## src/rtl/b3_serial_incrementer.sv

```systemverilog
// Serial base-3 incrementer: one half-adder digit cell is time-shared across an
// N-digit base-3 register, walking from the LSB towards the MSB one digit per
// cycle and stopping as soon as the carry dies.
//
// Ports:
//   clock       system clock, rising edge
//   reset_      synchronous active-low reset
//   load        load request (IDLE only); wins over start
//   load_value  digits to load, digit i = load_value[2i+1:2i]; 2'b11 loads as 0
//   start       begin one increment (IDLE only)
//   inc         addend (0/1), sampled with start
//   value       stored number, digit 0 = LSB
//   busy        high while digits are being updated
//   done        one-cycle pulse after the last digit update
//   overflow    carry out of the top digit on the last increment (sticky)
//   err         last load carried an invalid digit (sticky)
module b3_serial_incrementer #(
  parameter int unsigned N = 4
) (
  input  logic           clock,
  input  logic           reset_,
  input  logic           load,
  input  logic [2*N-1:0] load_value,
  input  logic           start,
  input  logic           inc,
  output logic [2*N-1:0] value,
  output logic           busy,
  output logic           done,
  output logic           overflow,
  output logic           err
);

  localparam int unsigned IdxW = (N > 1) ? $clog2(N) : 1;
  localparam logic [IdxW-1:0] LastIdx = IdxW'(N - 1);

  typedef enum logic [1:0] {StIdle, StAdd, StDone} state_e;

  state_e          state_q, state_d;
  logic [2*N-1:0]  value_q, value_d;
  logic [IdxW-1:0] index_q, index_d;
  logic            carry_q, carry_d;
  logic            overflow_q, overflow_d;
  logic            err_q, err_d;

  logic [1:0]      cur_digit;
  logic [1:0]      cell_sum;
  logic            cell_cout;
  logic [2*N-1:0]  load_clean;
  logic            load_bad;

  // Shared digit cell: select the digit under the cursor and add the carry.
  always_comb begin
    cur_digit = 2'b00;
    for (int unsigned i = 0; i < N; i++) begin
      if (index_q == IdxW'(i)) cur_digit = value_q[2*i +: 2];
    end
    cell_cout = (cur_digit == 2'd2) && carry_q;
    cell_sum  = cur_digit;
    if (carry_q) begin
      unique case (cur_digit)
        2'd0:    cell_sum = 2'd1;
        2'd1:    cell_sum = 2'd2;
        default: cell_sum = 2'd0;
      endcase
    end
  end

  // Invalid 11 digits are never stored; they are flagged and replaced with 0.
  always_comb begin
    load_clean = load_value;
    load_bad   = 1'b0;
    for (int unsigned i = 0; i < N; i++) begin
      if (load_value[2*i +: 2] == 2'b11) begin
        load_clean[2*i +: 2] = 2'b00;
        load_bad             = 1'b1;
      end
    end
  end

  always_comb begin
    state_d    = state_q;
    value_d    = value_q;
    index_d    = index_q;
    carry_d    = carry_q;
    overflow_d = overflow_q;
    err_d      = err_q;
    unique case (state_q)
      StIdle: begin
        if (load) begin
          value_d    = load_clean;
          err_d      = load_bad;
          overflow_d = 1'b0;
        end else if (start) begin
          carry_d    = inc;
          index_d    = '0;
          overflow_d = 1'b0;
          state_d    = StAdd;
        end
      end
      StAdd: begin
        for (int unsigned i = 0; i < N; i++) begin
          if (index_q == IdxW'(i)) value_d[2*i +: 2] = cell_sum;
        end
        carry_d = cell_cout;
        if (!cell_cout || index_q == LastIdx) begin
          overflow_d = cell_cout;
          state_d    = StDone;
        end else begin
          index_d = index_q + 1'b1;
        end
      end
      StDone:  state_d = StIdle;
      default: state_d = StIdle;
    endcase
  end

  always_ff @(posedge clock) begin
    if (!reset_) begin
      state_q    <= StIdle;
      value_q    <= '0;
      index_q    <= '0;
      carry_q    <= 1'b0;
      overflow_q <= 1'b0;
      err_q      <= 1'b0;
    end else begin
      state_q    <= state_d;
      value_q    <= value_d;
      index_q    <= index_d;
      carry_q    <= carry_d;
      overflow_q <= overflow_d;
      err_q      <= err_d;
    end
  end

  assign value    = value_q;
  assign busy     = (state_q == StAdd);
  assign done     = (state_q == StDone);
  assign overflow = overflow_q;
  assign err      = err_q;

endmodule

```

## config.mk

```make
export PLATFORM = ihp-sg13g2
export DESIGN_NAME = b3_serial_incrementer
export DESIGN_NICKNAME = d
export VERILOG_FILES = /design/src/rtl/b3_serial_incrementer.sv
export SDC_FILE = /design/constraint.sdc
export NUM_CORES = 1
export LEC_CHECK = 0
export ABC_AREA = 1
export BUFFER_PORTS_ARGS = -buffer_cell sg13g2_buf_2
export CORE_MARGIN = 20
export CORE_UTILIZATION = 30
export CTS_CLUSTER_DIAMETER = 120
export CTS_CLUSTER_SIZE = 8
export DETAILED_ROUTE_END_ITERATION = 16
export PLACE_DENSITY = 0.51
export SYNTH_ARGS = -nofsm -noshare
export SYNTH_HDL_FRONTEND = slang
export SYNTH_SLANG_ARGS = --single-unit
```

## constraint.sdc

```tcl
create_clock -name clock -period 1.02 [get_ports clock]
set_clock_uncertainty 0.05 [all_clocks]
set_input_delay 0.051 -clock clock [delete_from_list [all_inputs] [get_ports clock]]
set_output_delay 0.051 -clock clock [all_outputs]
set_load 0.05 [all_outputs]
```

==> results of run 1 <==
logic make-up (layout without fill, tap and decap cells):
group / Yosys count / after routing / synth area share
DFF: 15 / 15 / 0.3850
AOI/OAI and AO/OA: 31 / 31 / 0.1502
buffers and inverters: 27 / 80 / 0.1321
other: 1 / 15 / 0.003802
and+or+nand+nor: 73 / 73 / 0.3289
flip-flops by register name, summed over array words and instances (netlist names):
| signal | cells |
|---|---|
| value | 8 |
| index_q | 2 |
| err | 1 |
| state_q | 2 |
| overflow | 1 |
| carry_q | 1 |
worst max-delay path, cell delays in order (launching register included):
cell,delay [ps]
dfrbpq_2,190
buf_8,90
nor2_2,100
nand2_2,60
nand2_2,40
nor2_2,40
nor2_2,90
nand4_1,180
nand2_1,80
a21oi_1,60
path summary, 6_finish.rpt:
check             cells after the start        to  slack (ps)
setup / recovery                      9  overflow         -70
hold / removal                        3  overflow          50
setup reg to reg                      9  overflow         -70
hold reg to reg                       2  overflow         240
cells in the final DEF, fill, tap and decap left out:
cell type / instances
inv_2: 4
tiehi: 15
a221oi_1: 1
nand2_2: 9
buf_8: 3
nand3_1: 16
nand2b_1: 1
nand3b_1: 1
inv_8: 1
a21oi_2: 7
nand2_1: 15
dfrbpq_2: 7
a21oi_1: 10
nor2b_1: 5
dfrbpq_1: 8
buf_4: 6
inv_1: 19
nor2_1: 12
o21ai_1: 13
nor2_2: 6
nand4_1: 1
buf_1: 21
buf_2: 26
nor3_1: 7
cell usage after synthesis, types with 2 or more instances:
| library cell | count |
|---|---|
| nand3_1 | 16 |
| nor2_1 | 12 |
| nor3_1 | 7 |
| dfrbpq_1 | 15 |
| nand2_1 | 20 |
| a21oi_1 | 17 |
| nor2_2 | 6 |
| inv_2 | 4 |
| buf_16 | 2 |
| nand2_2 | 4 |
| inv_1 | 18 |
| nor2b_1 | 5 |
| o21ai_1 | 13 |
layer usage:
metal	track usage	vias to the layer above	routed length (µm)
Metal1	-	609	-
Metal2	0.1252	469	2622
Metal3	0.06199	12	1620
Metal4	0	0	34
Metal5	0	-	0
power groups by stage:
stage / Sequential (W) / Clock (W) / Combinational, W
2_1_floorplan: 0.000945 / 0 / 0.000179
3_3_place_gp: 0.000894 / 0 / 0.000335
3_5_place_dp: 0.000896 / 0 / 0.000337
4_1_cts: 0.000889 / 0.000346 / 0.000361
5_1_grt: 0.000895 / 0.000376 / 0.000402
6_report: 0.000889 / 0.000334 / 0.000368
layout make-up:
cell class / instances / share of cell area
tie cells: 15 / 0.04313
inverters: 23 / 0.05751
flip-flops and latches: 15 / 0.2962
clock inverters: 1 / 0.002157
multi-input cells: 104 / 0.3846
repair buffers: 50 / 0.1848
clock buffers: 6 / 0.03163
repair_timing:
action | CTS | global route
setup buffers | 5 | 1
gates resized for setup | 15 | 4
pin swaps | 5 | 7
hold buffers | 0 | 0
hold endpoints to repair | 0 | 0
setup endpoints to repair | 14 | 15
metrics by stage:
stage	utilization	power [W]	worst slack [ps]	setup TNS, ps	hold slack, ps
floorplan	-	0.001124	24.00	0	86.56
detailed placement	0.3885	0.001233	-65.32	-260.5	237.1
finish	0.4215	0.001590	-73.63	-336.7	50.40
global placement	0.3885	0.001229	-35.81	-92.30	233.4
global route	0.4215	0.001673	-130.2	-1331	44.45
CTS	0.4185	0.001595	-62.43	-229.1	42.96
==> results.sh, run 1 <==
export IMPL_status="finished with violations"
export IMPL_violations="negative setup slack"
export IMPL_yosysTopAreaCellShare=0.3850
export IMPL_grt_ovfl_total=0
export IMPL_grt_usage=0.04471
export IMPL_tapCellCount=0
export IMPL_rows=20
export IMPL_multiInputGateArea_um2=970.7
export IMPL_min_period_ps=1094
export IMPL_vias=1090
export IMPL_place_congestion=0.5002
export IMPL_combPwrFrac=0.231
export IMPL_period_share=1.072
export IMPL_power_switching_w=0.0003985
export IMPL_die_height_um=119.8
export IMPL_grt_max_degree=9
export IMPL_die_area_um2=14340
export IMPL_hp_class="in -> reg"
export IMPL_drc=0
export IMPL_max_freq_mhz=914.4
export IMPL_cts_tree="done"
export IMPL_nFillCells=412
export IMPL_post_route_worst_setup_slack_ps=-73.63
export IMPL_critPathLaunchType="register"
export IMPL_synth_distinct_cells=21
export IMPL_cts_buffers=5
export IMPL_clk_latency_ps=180
export IMPL_final_max_slew_viol_count=0
export IMPL_hpwl_um=3524
export IMPL_syn_area_per_cell_um2=12.98
export IMPL_wire_per_inst_um=19.99
export IMPL_finalSetupViolCount=8
export IMPL_drt_iter0_drc=57
export IMPL_antenna_found_initial=0
export IMPL_die_x_um=119.8
export IMPL_first_global_vias=1138
export IMPL_timing_slew_headroom=0.9263
export IMPL_clock_sinks=15
export IMPL_stdcell_area_um2=2524
export IMPL_final_seq_area_um2=747.5
export IMPL_synth_seq_cells=15
export IMPL_rr_startpoint="index_q[0]"
export IMPL_end_kind="register"
export IMPL_switching_share=0.2507
export IMPL_yosysSeqAreaShare=0.3850
export IMPL_seq_power_share=0.559
export IMPL_path_class="reg -> reg"
export IMPL_p_leak_nw=222.8
export IMPL_drtPass1Iterations=4
export IMPL_root_buffer="buf_4"
export IMPL_synthFlopType="dfrbpq_1"
export IMPL_drive_gt1_frac=0.3224
export IMPL_nets=227
export IMPL_internal_power_w=0.001191
export IMPL_clkTransAtPathRegs_ps=40
export IMPL_hold_viol_final=0
export IMPL_grt_pass1_wl_um=6919
export IMPL_io_pins=25
export IMPL_synth_area_leaders="dfrbpq_1 (38%), a21oi_1 (8.1%), nand2_1 (7.6%)"
export IMPL_p_per_area_nw_per_um2=629.9
export IMPL_drt_wl_total_um=4278
export IMPL_p_clk_frac=0.210
export IMPL_rsz0062_at_grt="yes"
export IMPL_synth_largest_area_cell="dfrbpq_1"
export IMPL_netlist_instances=147
export IMPL_cp_arrival_ps=1110
export IMPL_portBuffers=24
export IMPL_areaGrowthSynthToFinish_pct=32.22
export IMPL_antennaDiodeCount=0
export IMPL_worst_pin_slew_ps=184.7
export IMPL_drv_fanout=0
export IMPL_critPathLaunch="index_q[0]"
export IMPL_stdcell_count=214
export IMPL_initial_core_util=0.3188
export IMPL_viasPerCell=5.093
export IMPL_yosys_warnings=1
export IMPL_synth_cell_area_um2=1909
export IMPL_worstHoldStart="reset_"
export IMPL_clockBufferDepth=2
export IMPL_dp_cells=202
export IMPL_ir_drop_mv=5.016
export IMPL_crit_path_max_fanout=8
export IMPL_place_area_um2=2326
export IMPL_maxCapViolCount=0
export IMPL_required_ps=1040
export IMPL_core_um2=5988
export IMPL_detail_route_antenna_nets=0
export IMPL_htreeDepth=2
Note: power is estimated with default switching activity, not from simulation.
==> run 2: changes to the inputs <==
PLACE_DENSITY = 0.58   (was 0.51)
==> run 2 against run 1 <==
  * The run still ends with negative setup slack unresolved
  * Cell count increased by 8.4%
  * Core utilization increased by 2.9 points
  * Hold slack got worse by 4.6 ps
  * Via count increased by 8.3%
  * Power increased by 3.2%
  * Critical path depth increased by 2
  * Setup slack got worse by 17 ps
  * Routed wire length increased by 5.8%
  * Non-clock buffer count increased by 18
  * Combinational power increased by 11%
==> results.sh, run 2 (same netlist as run 1, synthesis figures left out) <==
export IMPL_status="finished with violations"
export IMPL_violations="negative setup slack"
export IMPL_initial_core_util=0.3188
export IMPL_drive_gt1_frac=0.3233
export IMPL_p_leak_nw=215.7
export IMPL_clock_sinks=15
export IMPL_io_pins=25
export IMPL_vias=1180
export IMPL_layout_commonest_cell="buf_1"
export IMPL_drtPass1Iterations=4
export IMPL_drv_fanout=0
export IMPL_post_route_worst_setup_slack_ps=-90.82
export IMPL_timing_slew_headroom=0.9285
export IMPL_max_freq_mhz=900.2
export IMPL_place_congestion=0.5147
export IMPL_rr_startpoint="index_q[0]"
export IMPL_final_cell_mix="buf_1 (37), buf_2 (27), inv_1 (19), nand3_1 (16)"
export IMPL_grt_usage=0.04609
export IMPL_die_height_um=119.8
export IMPL_first_global_vias=1177
export IMPL_r2r_end="index_q[0]"
export IMPL_rsz0062_at_grt="yes"
export IMPL_cp_arrival_ps=1130
export IMPL_whs_path_depth=3
export IMPL_place_area_um2=2364
export IMPL_p_per_area_nw_per_um2=608.7
export IMPL_maxCapViolCount=0
export IMPL_ir_drop_mv=2.992
export IMPL_power_switching_w=0.0004221
export IMPL_combPwrFrac=0.250
export IMPL_critPathLaunchType="register"
export IMPL_path_class="reg -> reg"
export IMPL_stdcell_area_um2=2696
export IMPL_grt_max_degree=9
export IMPL_core_um2=5988
export IMPL_min_period_ps=1111
export IMPL_worstHoldStart="reset_"
export IMPL_ctsHoldBuffers=0
export IMPL_nets=245
export IMPL_drc=0
export IMPL_period_share=1.089
export IMPL_areaGrowthSynthToFinish_pct=41.25
export IMPL_tapCellCount=0
export IMPL_r2r_slack_ps=-90
export IMPL_finalPower_w=0.001641
export IMPL_r2r_cells=11
export IMPL_detail_route_antenna_nets=0
export IMPL_cts_buffers=5
export IMPL_cts_tree="done"
export IMPL_clk_latency_ps=190
export IMPL_end_kind="register"
export IMPL_portBuffers=24
export IMPL_clkTransAtPathRegs_ps=30
export IMPL_hold_viol_final=0
export IMPL_clockBufferDepth=2
export IMPL_p_clk_frac=0.209
export IMPL_hpwl_um=3422
export IMPL_wire_per_inst_um=19.51
export IMPL_htreeDepth=2
export IMPL_required_ps=1040
export IMPL_antennaDiodeCount=0
export IMPL_die_x_um=119.8
export IMPL_hp_class="in -> reg"
export IMPL_hold_end="index_q[0]"
export IMPL_dp_cells=211
export IMPL_stdcell_count=232
export IMPL_switching_share=0.2572
export IMPL_tns_ps=-649.3
export IMPL_die_area_um2=14340
export IMPL_rows=20
export IMPL_grt_ovfl_total=0
export IMPL_final_max_slew_viol_count=0
export IMPL_crit_path_max_fanout=5
export IMPL_root_buffer="buf_4"
export IMPL_seq_power_share=0.541
export IMPL_viasPerCell=5.086
export IMPL_grt_pass1_wl_um=7128
export IMPL_internal_power_w=0.001219
export IMPL_antenna_found_initial=0
export IMPL_worst_pin_slew_ps=179.3
export IMPL_largest_reg_flops=8
export IMPL_finalSetupViolCount=14
export IMPL_drt_iter0_drc=69
export IMPL_hold_slack_ps=45.82
export IMPL_drt_wl_total_um=4527
-- run 2: what timing repair did --
action,4_1_cts,5_1_grt
pin swaps,9,12
setup buffers,11,6
setup endpoints to repair,15,15
gates cloned,0,0
gates resized for setup,15,13
hold endpoints to repair,0,0
-- run 2: layer usage --
| metal | wire length [µm] | global-route usage | up-vias |
|---|---|---|---|
| Metal3 | 1945 | 0.07287 | 27 |
| Metal1 | - | - | 645 |
| Metal2 | 2451 | 0.1171 | 508 |
| Metal4 | 130 | 0 | 0 |
| Metal5 | 0 | 0 | - |
-- run 2: worst max-delay path by stage --
stage                       to        from  cells after the start  slack, ps
floorplan           index_q[0]    value[2]                      8         20
global placement    index_q[0]  index_q[0]                     11       -110
detailed placement  index_q[0]  index_q[0]                     11       -100
CTS                   overflow  index_q[0]                     11        -80
global route          overflow  index_q[0]                     11       -170
finish              index_q[0]  index_q[0]                     11        -90
-- run 2: final cells by class --
type | instances | area [µm²]
multi-input combinational | 104 | 996.1
inverter | 23 | 145.2
sequential | 15 | 745.7
tie | 15 | 108.9
clock inverter | 1 | 5.443
timing repair buffer | 68 | 615.1
fill | 398 | 3291
clock buffer | 6 | 79.83
-- run 2: metrics by stage --
stage | util | setup slack [ps]
after global routing | 0.4503 | -171.2
after global placement | 0.3948 | -112.8
final | 0.4503 | -90.82
after floorplan | - | 24.00
after detailed placement | 0.3948 | -101.7
after CTS | 0.4336 | -82.11
-- run 2: power by group through the flow --
stage,registers (W),logic (W),clock network (W)
2_1_floorplan,0.000945,0.000179,0
3_3_place_gp,0.000894,0.000344,0
3_5_place_dp,0.000892,0.000344,0
4_1_cts,0.000886,0.000381,0.000357
5_1_grt,0.000893,0.000449,0.000380
6_report,0.000888,0.000410,0.000343
-- run 2: critical path, cell delays in order (launching register included) --
cell and delay [ps]:
dfrbpq_2 210, buf_8 90, nor2_2 80, nand2_2 60
nand2_2 40, nor2_2 40, nor2_2 80, buf_2 100
nand3_1 90, nand3_1 60, nand2_1 50, nor2_1 50
